File: config.mk
export PLATFORM = asap7
export DESIGN_NAME = dcache_2way
export DESIGN_NICKNAME = d
export VERILOG_FILES = /design/src/rtl/dcache_2way.sv
export SDC_FILE = /design/constraint.sdc
export NUM_CORES = 1
export LEC_CHECK = 0
export ABC_AREA = 1
export BUFFER_PORTS_ARGS = -buffer_cell BUFx2_ASAP7_75t_R
export CAP_MARGIN = 40
export CORE_MARGIN = 0.75
export CORE_UTILIZATION = 45
export CORNER = BC
export DETAILED_ROUTE_END_ITERATION = 12
export PLACE_DENSITY_LB_ADDON = 0.1
export SLEW_MARGIN = 20
export SYNTH_ARGS = -nofsm -noshare
export SYNTH_HDL_FRONTEND = slang
export SYNTH_SLANG_ARGS = --single-unit
File: constraint.sdc
# times in ps, capacitances in fF
create_clock -name clock -period 360 [get_ports clock]
set_input_delay 18 -clock clock [delete_from_list [all_inputs] [get_ports clock]]
set_output_delay 18 -clock clock [all_outputs]
set_load 2 [all_outputs]
File: src/rtl/dcache_2way.sv
// dcache_2way: two-way set-associative, write-back, write-allocate data cache
// with one LRU bit per set and 4-byte (one memory word) blocks.
// Optional hit/miss/write-back statistics counters are built when the macro
// DCACHE_2WAY_STATS_EN is defined.
//
// state     | meaning
// ----------+---------------------------------------------------------
// IDLE      | no memory traffic; hits complete here, a miss starts refill
// WRITEBACK | dirty victim word being written back to memory
// FETCH     | missed block being read from memory
// UPDATE    | fetched word installed into the victim way (one cycle)
`timescale 1ns/1ps
module dcache_2way #(
    parameter int ADDR_W  = 8,
    parameter int INDEX_W = 2
) (
    input  logic              clock,
    input  logic              reset,
    input  logic              read,
    input  logic              write,
    input  logic [ADDR_W-1:0] address,
    input  logic [7:0]        writedata,
    output logic [7:0]        readdata,
    output logic              busywait,
    output logic              mem_read,
    output logic              mem_write,
    output logic [ADDR_W-3:0] mem_address,
    output logic [31:0]       mem_writedata,
    input  logic [31:0]       mem_readdata,
    input  logic              mem_busywait
`ifdef DCACHE_2WAY_STATS_EN
    ,
    output logic [15:0]       hit_count,
    output logic [15:0]       miss_count,
    output logic [15:0]       wb_count
`endif
);
    localparam int TAG_W = ADDR_W - INDEX_W - 2;
    localparam int SETS  = 1 << INDEX_W;

    typedef enum logic [1:0] {IDLE, WRITEBACK, FETCH, UPDATE} state_t;
    state_t state, state_next;

    logic [1:0]         valid_q [SETS];
    logic [1:0]         dirty_q [SETS];
    logic [TAG_W-1:0]   tag_q   [SETS][2];
    logic [31:0]        data_q  [SETS][2];
    logic [SETS-1:0]    lru_q;
    logic               victim_q;
    logic               victim_sel;

    logic [TAG_W-1:0]   addr_tag;
    logic [INDEX_W-1:0] addr_idx;
    logic [1:0]         addr_off;
    logic               req;
    logic               hit0;
    logic               hit1;
    logic               hit;
    logic               hit_way;
    logic               do_hit;
    logic               miss_start;
    logic [31:0]        hit_word;

    assign addr_tag   = address[ADDR_W-1:INDEX_W+2];
    assign addr_idx   = address[INDEX_W+1:2];
    assign addr_off   = address[1:0];
    assign req        = read || write;
    assign hit0       = valid_q[addr_idx][0] && (tag_q[addr_idx][0] == addr_tag);
    assign hit1       = valid_q[addr_idx][1] && (tag_q[addr_idx][1] == addr_tag);
    assign hit        = hit0 || hit1;
    assign hit_way    = hit1;
    assign hit_word   = data_q[addr_idx][hit_way];
    assign do_hit     = (state == IDLE) && req && hit;
    assign miss_start = (state == IDLE) && req && !hit;

    // Empty ways are filled before anything is evicted; otherwise LRU decides.
    assign victim_sel = !valid_q[addr_idx][0] ? 1'b0 :
                        !valid_q[addr_idx][1] ? 1'b1 : lru_q[addr_idx];

    // State register.
    always_ff @(posedge clock) begin
        if (reset) state <= IDLE;
        else       state <= state_next;
    end

    // Next-state logic: refill sequence, skipping write-back for clean victims.
    always_comb begin
        state_next = state;
        case (state)
            IDLE: begin
                if (miss_start) begin
                    if (valid_q[addr_idx][victim_sel] && dirty_q[addr_idx][victim_sel])
                        state_next = WRITEBACK;
                    else
                        state_next = FETCH;
                end
            end
            WRITEBACK: if (!mem_busywait) state_next = FETCH;
            FETCH:     if (!mem_busywait) state_next = UPDATE;
            UPDATE:    state_next = IDLE;
            default:   state_next = IDLE;
        endcase
    end

    // Outputs: memory handshake, CPU stall and the load byte of the hit way.
    always_comb begin
        mem_read      = 1'b0;
        mem_write     = 1'b0;
        mem_address   = address[ADDR_W-1:2];
        mem_writedata = data_q[addr_idx][victim_q];
        case (state)
            WRITEBACK: begin
                mem_write   = 1'b1;
                mem_address = {tag_q[addr_idx][victim_q], addr_idx};
            end
            FETCH:   mem_read = 1'b1;
            default: ;
        endcase
        busywait = req && ((state != IDLE) || !hit);
        readdata = hit_word[{addr_off, 3'b000} +: 8];
    end

    // Metadata: valid/dirty/lru and the victim latched when a miss is seen.
    always_ff @(posedge clock) begin
        if (reset) begin
            for (int s = 0; s < SETS; s++) begin
                valid_q[s] <= '0;
                dirty_q[s] <= '0;
            end
            lru_q    <= '0;
            victim_q <= 1'b0;
        end else begin
            if (miss_start) victim_q <= victim_sel;
            if (do_hit) begin
                lru_q[addr_idx] <= ~hit_way;
                if (write) dirty_q[addr_idx][hit_way] <= 1'b1;
            end
            if (state == UPDATE) begin
                valid_q[addr_idx][victim_q] <= 1'b1;
                dirty_q[addr_idx][victim_q] <= 1'b0;
            end
        end
    end

    // Data and tag arrays: not cleared by reset, but a reset edge blocks any update.
    always_ff @(posedge clock) begin
        if (!reset) begin
            if (do_hit && write)
                data_q[addr_idx][hit_way][{addr_off, 3'b000} +: 8] <= writedata;
            if (state == UPDATE) begin
                data_q[addr_idx][victim_q] <= mem_readdata;
                tag_q[addr_idx][victim_q]  <= addr_tag;
            end
        end
    end

`ifdef DCACHE_2WAY_STATS_EN
    logic filled_q;

    // Marks the IDLE cycle right after a refill so its completing hit is not counted.
    always_ff @(posedge clock) begin
        if (reset) filled_q <= 1'b0;
        else       filled_q <= (state == UPDATE);
    end

    // Saturating statistics counters.
    always_ff @(posedge clock) begin
        if (reset) begin
            hit_count  <= '0;
            miss_count <= '0;
            wb_count   <= '0;
        end else begin
            if (do_hit && !filled_q && (hit_count != 16'hFFFF))
                hit_count <= hit_count + 16'd1;
            if (miss_start && (miss_count != 16'hFFFF))
                miss_count <= miss_count + 16'd1;
            if ((state == WRITEBACK) && (state_next == FETCH) && (wb_count != 16'hFFFF))
                wb_count <= wb_count + 16'd1;
        end
    end
`endif
endmodule

## Word-level counts from Yosys, hierarchy flattened

Memory sizes are Yosys's and may differ from the RTL's.
Cells that the tools add are included.

- Register bits: 7
- RAM bits: 304
- Bits of input ports: 53
- Output and inout bits: 49
- Logic and storage cells: 245
- Memories kept: 4

- $add $sub $neg: 1
- Magnitude comparators: 11
- Equality and inequality tests: 8
- Shift-type cells: 3
- Mux-type cells: 124
- Bitwise operators: 69
- Reductions and logical operators: 22

Memories:

| name | words | width | read ports | clocked after memory_dff | wr ports | line | source |
|---|---|---|---|---|---|---|---|
| data_q | 4 | 64 | 1 | 0 | 1 | 47 | `logic [31:0] data_q [SETS][2];` |
| tag_q | 4 | 8 | 1 | 0 | 1 | 46 | `logic [TAG_W-1:0] tag_q [SETS][2];` |
| dirty_q | 4 | 2 | 1 | 0 | 4 | 45 | `logic [1:0] dirty_q [SETS];` |
| valid_q | 4 | 2 | 1 | 0 | 4 | 44 | `logic [1:0] valid_q [SETS];` |

Operators by type and width:

| operator | count |
|---|---|
| 32-bit 2-to-1 mux | 8 |
| 64-bit 2-to-1 mux | 2 |
| 1-bit 2-to-1 mux | 87 |
| 1-bit OR | 66 |
| 32-bit demux with 1-bit select | 2 |
| 8-bit by 7-bit variable shift with 32-bit output (first input constant) | 1 |
| 32-bit by 6-bit variable part select with 8-bit output | 1 |
| 8-bit by 7-bit variable part select with 32-bit output | 1 |
| 2-bit 2-to-1 mux | 12 |
| 4-bit 2-to-1 mux | 4 |
| 1-bit logical AND | 13 |
| 4-bit == test | 2 |
| 8-bit 2-to-1 mux | 1 |
| 2-bit one-hot mux with 4 select lines | 1 |
| 5-bit negator with 7-bit output | 1 |
| 1-bit by 2-bit < comparator with 1-bit output (second input constant) | 3 |
| 6-bit 2-to-1 mux | 1 |
| 2-bit != test (second input constant) | 3 |
| 4-bit bitwise mux | 1 |
| 4-bit demux with 1-bit select | 1 |
| 2-bit == test (second input constant) | 2 |
| 2-bit greater-or-equal comparator (second input constant) | 2 |
| 2-bit by 1-bit < comparator with 1-bit output (second input constant) | 2 |
| 1-bit NOT with 2-bit output | 2 |
| 14 further kinds | 19 |

## Longest topological paths before layout

Gate-level depths: netlist of the first run.
An unclocked memory read counts as a cell.

- Depth after elaboration: 11
- Mapped depth: 15
- Gate-level depth less buffers: 12

## Worst setup path before layout of the first run

Ideal clock, no wire load.

- Kind: input to register
- Start: input port address[3]
- End: memory data_q[1][32] in the netlist's numbering
- Library setup time: 15.3 ps
- Arrival time: 264.2 ps
- Required time: 344.7 ps
- Path slack: 80.5 ps
- Cell stages on the path: 14
- Path buffers: 4
- Cell sequence: BUFx6f -> INVx2 -> BUFx6f -> OAI21x1 -> NAND2x1 -> XOR2x2 -> NAND2x1 -> NOR3x2 -> OR4x1 -> BUFx6f -> AOI21x1 -> BUFx6f -> AOI21x1 -> NOR2x2

- Longest elaborated chain between the ends: 10
- Elaborated cells on any way between the ends: 19
- Those cells by class: order compare: 2; eq/ne: 2; mux: 5; bitwise: 2; reduce/logical: 6; memory: 2

Ends and longest elaborated chain:

| what | line | source |
|---|---|---|
| from (decl) | 21 | `input logic [ADDR_W-1:0] address,` |
| memory 4 x 8 bit | n/a |  |
| 4-bit == test (on tied branches) | 69, 68 |  |
| 1-bit logical AND (on tied branches) | 69, 68 |  |
| 1-bit NOT with 2-bit output (implied by the code) or 1-bit logical OR (tied branches) | 149, 70 |  |
| 2-bit greater-or-equal comparator (implied by the code) (tied with other cells) | 149 | `data_q[addr_idx][hit_way][{addr_off, 3'b000} +: 8] <= writedata;` |
| 1-bit logical AND (on tied branches) | 149, 148 |  |
| 32-bit 2-to-1 mux (implied by the code) or 1-bit 2-to-1 mux (tied branches) | 149, 148 |  |
| 32-bit demux with 1-bit select or 1-bit 2-to-1 mux (tied branches) | 149, 147 |  |
| 64-bit 2-to-1 mux (implied by the code) | 149 |  |
| 1-bit OR (no line) | n/a |  |
| to (decl) | 47 |  |

Several ways; a longest one is shown, not always the timed one.

## Worst setup path in the final report of the first run

- Start: memory tag_q[2][1] in the netlist's numbering
- End: output port readdata[4]

- Longest elaborated chain between the ends: 8

Ends and longest elaborated chain:

| what | line | source |
|---|---|---|
| from (decl) | 46 |  |
| memory 4 x 8 bit | n/a |  |
| 4-bit == test | 69 | `assign hit1 = valid_q[addr_idx][1] && (tag_q[addr_idx][1] == addr_tag);` |
| 1-bit logical AND | 69 |  |
| 1-bit NOT with 2-bit output (implied by the code) | 72 | `assign hit_word = data_q[addr_idx][hit_way];` |
| 32-bit 2-to-1 mux (implied by the code) (3 in series) | 72 |  |
| 32-bit by 6-bit variable part select with 8-bit output | 120 | `readdata = hit_word[{addr_off, 3'b000} +: 8];` |
| to (decl) | 23 | `output logic [7:0] readdata,` |

No other way between the ends. The select of a mux whose other input is x is not followed.

==> results of run 1 <==
-- sequential cells by signal, summed over array words and instances, names as in the netlist --
name and count:
tag_q 32, lru_q 4, dirty_q 8, state 2, victim_q 1, data_q 256
valid_q 8
-- path summary, 6_finish.rpt --
check | from | to | cells after the start
max | tag_q[2][1]$_DFFE_PP_ | readdata[4] | 13
min | mem_readdata[22] | data_q[3][54]$_DFFE_PP_ | 5
max reg2reg | state[1]$_SDFFE_PP0P_ | data_q[2][40]$_DFFE_PP_ | 9
min reg2reg | valid_q[3][1]$_DFFE_PP_ | valid_q[3][1]$_DFFE_PP_ | 1
-- power groups by stage --
stage	Sequential [W]	Combinational (W)	Clock (W)
final	0.00159	0.00101	0.00106
after global routing	0.00159	0.00105	0.00111
after CTS	0.00159	0.00100	0.00107
after detailed placement	0.00163	0.000986	0
after global placement	0.00163	0.000969	0
after floorplan	0.00163	0.000824	0
-- critical path: cells and delay by family, from the launching register on --
family | cells | cell delay [ps]
flip-flops | 1 | 45
AND/OR/NAND/NOR | 7 | 97
buffers and inverters | 3 | 53
AO/OA/AOI/OAI | 3 | 54
-- synthesized netlist by cell type (all sizes together) (6+ instances only) --
library cell	instances
AO21	162
DFFHQN	311
OA21	8
AND3	74
AOI21	164
XOR2	6
BUF	197
OAI21	171
NAND3	141
OAI22	9
AO22	56
AOI22	14
INV	316
NOR2	246
AO221	35
AND2	13
AOI221	17
NAND2	213
NOR3	133
OA211	36
-- metrics by stage --
stage / instances / TNS (ps) / area (µm²) / total power (W) / hold WS (ps)
4_1_cts: 2637 / 0 / 317 / 0.00366 / 0.00579
3_3_place_gp: 2554 / 0 / 305 / 0.00260 / 37.1
2_1_floorplan: 2329 / 0 / 300 / 0.00245 / 23.2
3_5_place_dp: 2556 / 0 / 306 / 0.00262 / 37.3
6_report: 2647 / 0 / 319 / 0.00366 / 3.64
5_1_grt: 2647 / -2.23 / 319 / 0.00375 / 2.38
-- cell type report --
cell class                      instances  area share, %
Clock inverter                          1         0.0458
Timing Repair Buffer                  244           6.92
Inverter                              316           4.41
Clock buffer                           32           2.36
Tap cell                              238           2.18
Sequential cell                       311           28.5
Multi-Input combinational cell       1505           55.6
-- logic make-up after synthesis --
logic type	Yosys count	share of synthesized area [%]
DFF	311	30.2
and+or+nand+nor	827	32.7
buffers and inverters	513	11.0
AOI/OAI and AO/OA	672	25.8
xor gates and xnor gates	6	0.320
-- per-layer routing --
metal	up-vias	GRT usage [%]	wire length [µm]
M7	-	0	0
M6	0	0	0
M5	0	1.06	84
M4	81	1.87	592
M3	943	25.4	3820
M2	11800	30.1	3120
M1	7861	-	-
-- what timing repair did --
item | CTS | global route
resized for setup | 0 | 8
hold endpoints to repair | 241 | 0
hold buffers | 48 | 0
setup buffers | 0 | 8
endpoints found under the setup margin | 0 | 5
==> metrics.txt, run 1 <==
CP Max Fanout 23; Int Pwr 0.00248 W; post-route minimum period 345 ps; Ant. Diodes 0; CTS max path bufs 3; crit path kind flip-flop to output pin; vias in the first global route 18100; worst skew pair latency 70 ps; Vias/cell 7.82; Slew headroom 21.2%; final worst setup slack 14.7 ps; switching pwr 0.00117 W; post-synthesis net count 2382; Clock power frac 29.0%; first-pass GRT wire length 11100 µm; Netlist cell types 35; Fill cells 3430; area delta synth->final 6.07%; largest net degree at the start of global routing 65; Slew Limit Fails 0; routability cong. 0.579; layout cell share with drive strength beyond 1 18.9%; peak supply drop 0.00484 V; DRC 0; CP most frequent cell NOR2x1; FP Rows 95; Worst Setup End Kind output pin; WL/cell 2.88 µm; final core utilization 48.1%; Overflow after GRT 0; Reg clk slew, reported paths 17 ps; slowest CP cell DFFHQNx1; dpl ws 31.0 ps; GRT Util Overall 12.1%; final net count 2450; combinational share of power 27.6%; most frequent cells in the layout 311 x DFFHQNx1, 309 x INVx1, 207 x NAND2x1; vias 20700; crit path DAT 327 ps; MaxCap Viol Count 0; antenna viol nets, final 0; Synth warnings 1; final setup fails 0; multi-input combinational cell area 177 µm²; Pre-antenna DRT Iters 4; crit path cell chain NOR2x2 -> INVx1 -> AOI21x1 -> NOR2x1 -> NOR2x1 -> AOI21x1 -> NAND3x2 -> BUFx10 -> NAND2x1 -> OA211x2 -> NOR2x1 -> NAND2x1 -> BUFx2; H-tree levels 1; DP Wirelength 5250 µm; unrepaired setup endpoints after global routing true; leakage 201 nW; Net Sw Frac 32.1%; synthesized instance count 2329; Root Driver BUFx8; Synth top area share 30.2%; CP Launch Type flip-flop; ys async rst share 0%; CP required 342 ps; CTS tree built; hold crit path type input port to flip-flop; core area 662 µm²; initial DRC count 401; highest clock rate 2900 MHz; crit-path max cell delay 45 ps; Post-synth top flop DFFHQNx1; Worst R2R Setup Slack 43 ps; commonest non-fill, non-tap cell in the layout DFFHQNx1; WL final 7620 µm; Yosys reg bits 311; storage element area 90.7 µm²; sequential share of power 43.4%; synthesized cell area 300 µm²; pwr dens 11500 mW/mm²; die span in y 27.3 µm; dominant cell type by area after synthesis DFFHQNx1; actual slew at the worst max-slew pin 252 ps; Seq/Total Area, Yosys 30.2%; IO Port Bufs 101; Die X-Extent 27.3 µm; clock sink count 311; Final Hold Fails 0; clock buffer count from CTS 19; Die ar. 747 µm²; outcome complete, no violations; Area contributors post-synth DFFHQNx1 30%, NAND3x1 7.4%, NOR3x1 7.0%; io pins 102; Final Cycle Share 95.9%; worst clock skew 7.42 ps; Starting Density 45.4%; synthesized area per cell 0.129 µm²
(Power assumes the default switching activity.)
==> run 2: changes to the inputs <==
Settings changed: GPL_ROUTABILITY_DRIVEN set to 0, SLEW_MARGIN 20 to 5.
Clock period 360 ps to 330 ps, I/O delays scaled along.
==> metrics.txt, run 2 (synthesized netlist as in run 1, its figures left out) <==
outcome complete, but fails checks (was complete, no violations); failing checks setup timing; H-tree levels 1 (unchanged); CTS tree built (unchanged); FP Rows 95 (unchanged); Reg2Reg Depth 14 (was 9); DRC 0 (unchanged); IO Port Bufs 101 (unchanged); Overflow after GRT 0 (unchanged); die span in y 27.3 µm (unchanged); Worst R2R Setup Slack 33 ps (was 43 ps); crit path kind flip-flop to output pin (unchanged); max reg flops 256 (unchanged); Final Cycle Share 102%; worst clock skew 6.94 ps (was 7.42 ps); post-route minimum period 337 ps; core area 662 µm² (unchanged); crit path launch tag_q[2][1]$_DFFE_PP_ (unchanged); antenna viol nets, final 0 (unchanged); final worst setup slack -7.46 ps (was 14.7 ps); DP Wirelength 5350 µm (was 5250 µm); Slew headroom 47.4% (was 21.2%); Post-Place Cells 2574 (was 2556); layout cell share with drive strength beyond 1 20.9% (was 18.9%); clock sink count 311 (unchanged); Biggest register data_q (unchanged); peak supply drop 0.00575 V (was 0.00484 V); Setup crit end readdata[7] (was readdata[4]); commonest non-fill, non-tap cell in the layout DFFHQNx1 (unchanged); WL/cell 2.85 µm (was 2.88 µm); Slew Limit Fails 0 (unchanged); initial DRC count 388 (was 401); Fill cells 3409 (was 3430); Die X-Extent 27.3 µm (unchanged); WL final 7680 µm (was 7620 µm); multi-input combinational cell area 177 µm² (about the same); dpl cell area 307 µm² (was 306 µm²); Buf/Inv on CP 4 (was 3); worst r2r dst data_q[1][21]$_DFFE_PP_ (was data_q[2][40]$_DFFE_PP_); Setup TNS -35.4 ps (was 0 ps); io pins 102 (unchanged); highest clock rate 2960 MHz; WL M3 3840 µm (was 3820 µm); Worst Setup End Kind output pin (unchanged); CP Depth 14 (was 13); vias in the first global route 18200 (was 18100); leakage 208 nW (was 201 nW); vias 20900 (was 20700); pwr dens 12700 mW/mm² (was 11500 mW/mm²); Root Driver BUFx8 (unchanged); M4 routed WL 558 µm (was 592 µm); CTS max path bufs 3 (unchanged); Vias/cell 7.74 (was 7.82); hold crit path type input port to flip-flop (unchanged); slowest CP cell DFFHQNx1 (unchanged); biggest regs data_q: 256 flops, tag_q: 32 flops (unchanged); clock buffer count from CTS 19 (unchanged); actual slew at the worst max-slew pin 168 ps (was 252 ps); Hold Startpoint address[7] (was mem_readdata[22]); final setup fails 6 (was 0); WL M2 3150 µm (was 3120 µm); Ant. Diodes 0 (unchanged); CP Max Fanout 6 (was 23); crit path cell chain NOR2x2 -> INVx2 -> AOI21x1 -> NOR2x1 -> NAND2x1 -> AND2x2 -> NAND3x2 -> BUFx6f -> BUFx12f -> NAND2x2 -> OA211x2 -> NOR2x1 -> NAND2x1 -> BUFx3 (was NOR2x2 -> INVx1 -> AOI21x1 -> NOR2x1 -> NOR2x1 -> AOI21x1 -> NAND3x2 -> BUFx10 -> NAND2x1 -> OA211x2 -> NOR2x1 -> NAND2x1 -> BUFx2); storage element area 90.7 µm² (unchanged); Starting Density 45.4% (unchanged); fin cells 2696 (was 2647); final net count 2498 (was 2450); post-route design area 324 µm² (was 319 µm²); largest net degree at the start of global routing 56 (was 65); worst skew pair latency 70 ps (about the same); Final Hold Fails 0 (unchanged); dpl ws 6.39 ps (was 31.0 ps); MaxCap Viol Count 0 (unchanged); area delta synth->final 8.02% (was 6.07%); Die ar. 747 µm² (unchanged); GRT Util Overall 12.2% (was 12.1%); most frequent cells in the layout 311 x DFFHQNx1, 306 x INVx1, 204 x NAND2x1 (was 311 x DFFHQNx1, 309 x INVx1, 207 x NAND2x1); first-pass GRT wire length 11100 µm (about the same); crit-path max cell delay 46 ps (was 45 ps); CP required 314 ps (was 342 ps); RR Startpoint tag_q[2][2]$_DFFE_PP_ (was state[1]$_SDFFE_PP0P_); Reg clk slew, reported paths 14 ps (was 17 ps); Pre-antenna DRT Iters 4 (unchanged); CP Launch Type flip-flop (unchanged); unrepaired setup endpoints after global routing true (unchanged); crit path DAT 321 ps (was 327 ps); crit-path leading delay family simple AND/OR/NAND/NOR gates (unchanged)
run 2: metal layers:
layer / GRT usage, % / share of wire, %
M2: 30.1 / 41
M3: 25.5 / 50
M4: 1.70 / 7.3
M5: 1.56 / 1.7
M6: 0 / 0
M7: 0 / 0
run 2: worst min-delay path, cell delays in order:
cell and delay (ps):
BUFx2 10, BUFx2 17, BUFx2 23, AO21x1 18
run 2: through the flow:
| step | hold WS [ps] | util [%] | power, W |
|---|---|---|---|
| floorplan | 21.7 | - | 0.00267 |
| global placement | 36.6 | 46.3 | 0.00284 |
| detailed placement | 36.7 | 46.4 | 0.00286 |
| CTS | 0.240 | 48.5 | 0.00411 |
| global route | 0.958 | 49.0 | 0.00421 |
| finish | 4.12 | 49.0 | 0.00411 |
run 2: area by class of cell:
cell class                      count  share of cell area, %
Multi-Input combinational cell   1505                   54.7
Sequential cell                   311                   28.0
Timing Repair Buffer              292                   8.15
Inverter                          316                   4.35
Clock buffer                       30                   2.48
Tap cell                          238                   2.14
Clock inverter                      4                  0.234
run 2: how the worst min path moves through the flow:
stage / endpoint / slack [ps] / depth (start not counted)
after floorplan: state[0]$_SDFFE_PP0P_ / 22 / 2
after global placement: state[1]$_SDFFE_PP0P_ / 37 / 2
after detailed placement: dirty_q[3][1]$_DFFE_PP_ / 37 / 1
after CTS: tag_q[0][3]$_DFFE_PP_ / 0.2 / 4
after global routing: state[0]$_SDFFE_PP0P_ / 1 / 6
final: tag_q[0][3]$_DFFE_PP_ / 4 / 4
run 2: power by group:
group	total (W)	internal [W]	leakage (nW)	switching, W
Clock	0.00126	0.000699	8.40	0.000560
Combinational	0.00112	0.000426	149	0.000691
Sequential	0.00173	0.00167	50.0	0.0000590
run 2: timing repair:
action	CTS	global route
setup buffers	1	24
endpoints found under the hold margin	269	0
endpoints found under the setup margin	8	9
pin swaps	2	19
hold buffers	60	0
gates cloned	1	2
gates resized for setup	10	22
==> run 3: changes to the inputs <==
Settings changed: CORE_MARGIN 0.75 to 1.
==> metrics.txt, run 3 (synthesized netlist as in run 1, its figures left out) <==
Biggest register data_q (unchanged); Final Hold Fails 0 (unchanged); highest clock rate 2960 MHz (about the same); multi-input combinational cell area 177 µm² (about the same); DP Wirelength 5330 µm (was 5350 µm); clock buffer count from CTS 19 (unchanged); Reg clk slew, reported paths 22 ps (was 14 ps); antenna viol nets, final 0 (unchanged); area delta synth->final 7.20% (was 8.02%); dpl ws 14.5 ps (was 6.39 ps); peak supply drop 0.00438 V (was 0.00575 V); CP Max Fanout 8 (was 6); final net count 2487 (was 2498); actual slew at the worst max-slew pin 207 ps (was 168 ps); Pre-antenna DRT Iters 4 (unchanged); most frequent cells in the layout 311 x DFFHQNx1, 308 x INVx1, 208 x NAND2x1 (was 311 x DFFHQNx1, 306 x INVx1, 204 x NAND2x1); Root Driver BUFx8 (unchanged); max reg flops 256 (unchanged); Reg2Reg Depth 15 (was 14); RR Startpoint tag_q[0][1]$_DFFE_PP_ (was tag_q[2][2]$_DFFE_PP_); io pins 102 (unchanged); IO Port Bufs 101 (unchanged); Slew headroom 35.4% (was 47.4%); final hold slack 1.67 ps (was 4.12 ps); commonest non-fill, non-tap cell in the layout DFFHQNx1 (unchanged); outcome complete, but fails checks (unchanged); first-pass GRT wire length 11300 µm (was 11100 µm); H-tree levels 1 (unchanged); unrepaired setup endpoints after global routing true (unchanged); combinational share of power 27.8% (was 27.2%); storage element area 90.7 µm² (unchanged); Worst R2R Setup Slack 10 ps (was 33 ps); CTS tree built (unchanged); pwr dens 12400 mW/mm² (was 12700 mW/mm²); PnR Total Power 0.00400 W (was 0.00411 W); CP Launch Type flip-flop (unchanged); WL final 7730 µm (was 7680 µm); layout cell share with drive strength beyond 1 20.2% (was 20.9%); GRT Util Overall 11.8% (was 12.2%); FP Rows 95 (unchanged); crit path kind flip-flop to output pin (unchanged); DRC 0 (unchanged); hold crit path type input port to flip-flop (unchanged); Clock power frac 28.9% (was 30.7%); Die ar. 775 µm² (was 747 µm²); leakage 205 nW (was 208 nW); Final Cycle Share 102% (about the same); post-route minimum period 337 ps (about the same); WL/cell 2.88 µm (was 2.85 µm); CP required 314 ps (about the same); worst clock skew 9.03 ps (was 6.94 ps); Net Sw Frac 32.7% (was 31.9%); Setup TNS -35.3 ps (was -35.4 ps); final setup fails 8 (was 6); Overflow after GRT 0 (unchanged); largest net degree at the start of global routing 60 (was 56); final worst setup slack -7.29 ps (was -7.46 ps); Vias/cell 7.84 (was 7.74); die span in y 27.8 µm (was 27.3 µm); crit path DAT 321 ps (about the same); failing checks setup timing (unchanged); worst skew pair latency 72 ps (was 70 ps); Slew Limit Fails 0 (unchanged); crit path launch tag_q[0][1]$_DFFE_PP_ (was tag_q[2][1]$_DFFE_PP_); biggest regs data_q: 256 flops, tag_q: 32 flops (unchanged); core area 661 µm² (was 662 µm²); vias in the first global route 18600 (was 18200); vias 21000 (was 20900); Fill cells 3422 (was 3409); switching pwr 0.00131 W (about the same); Setup crit end readdata[0] (was readdata[7]); Starting Density 45.5% (was 45.4%); initial DRC count 385 (was 388); Ant. Diodes 0 (unchanged); clock sink count 311 (unchanged); sequential share of power 43.2% (was 42.1%); MaxCap Viol Count 0 (unchanged); Int Pwr 0.00269 W (was 0.00279 W); CTS max path bufs 3 (unchanged); worst r2r dst data_q[0][28]$_DFFE_PP_ (was data_q[1][21]$_DFFE_PP_); Worst Setup End Kind output pin (unchanged); Die X-Extent 27.8 µm (was 27.3 µm)
## run 3: how the worst min path moves through the flow
stage,startpoint,depth (start not counted),endpoint
2_1_floorplan,mem_busywait,2,state[0]$_SDFFE_PP0P_
3_3_place_gp,dirty_q[3][1]$_DFFE_PP_,1,dirty_q[3][1]$_DFFE_PP_
3_5_place_dp,dirty_q[3][1]$_DFFE_PP_,1,dirty_q[3][1]$_DFFE_PP_
4_1_cts,mem_readdata[16],5,data_q[3][48]$_DFFE_PP_
5_1_grt,mem_readdata[24],5,data_q[3][56]$_DFFE_PP_
6_report,mem_readdata[24],5,data_q[3][56]$_DFFE_PP_
## run 3: layout make-up
type	count	area share (%)
inverter	316	4.37
timing repair buffer	281	7.88
sequential	311	28.2
multi-input combinational	1505	55.0
clock buffer	25	2.15
clock inverter	6	0.235
tap	238	2.16
## run 3: stage by stage
stage               instance area [µm²]  cells  utilization [%]
floorplan                           300   2329                -
global placement                    307   2571             46.5
detailed placement                  307   2571             46.5
CTS                                 320   2669             48.5
global route                        322   2682             48.7
finish                              322   2682             48.7
## run 3: routing by layer
layer	wire length, µm	share of wire, %	vias up	GRT usage, %
M5	123	1.6	0	1.52
M1	-	-	7931	-
M3	3800	49	977	24.4
M2	3200	41	12000	29.1
M7	0	0	-	0
M4	614	7.9	112	2.08
M6	0	0	0	0
## run 3: worst max-delay path, stage by stage (launching register included)
cell and delay, ps:
DFFHQNx1 45, NOR2x2 11, INVx2 7, AOI21x1 13, NOR2x1 19, NOR2x1 12
AOI21x1 13, NAND3x2 26, BUFx12f 20, NAND2x1 7, OA211x2 28, NOR2x1 13
NAND2x1 10, BUFx3 15
## run 3: power by group through the flow
stage                     Combinational (W)  Clock, W  Sequential, W
final                               0.00111   0.00116        0.00173
after detailed placement            0.00107         0        0.00178
after CTS                           0.00110   0.00116        0.00173
after floorplan                    0.000899         0        0.00177
after global routing                0.00116   0.00120        0.00173
after global placement              0.00106         0        0.00178
## run 3: what timing repair did
item                                    CTS  global route
setup buffers                            10            12
gates cloned                              4             0
pin swaps                                11             8
hold endpoints to repair                258             0
endpoints found under the setup margin    8            11
gates resized for setup                  21             5
hold buffers                             53             0
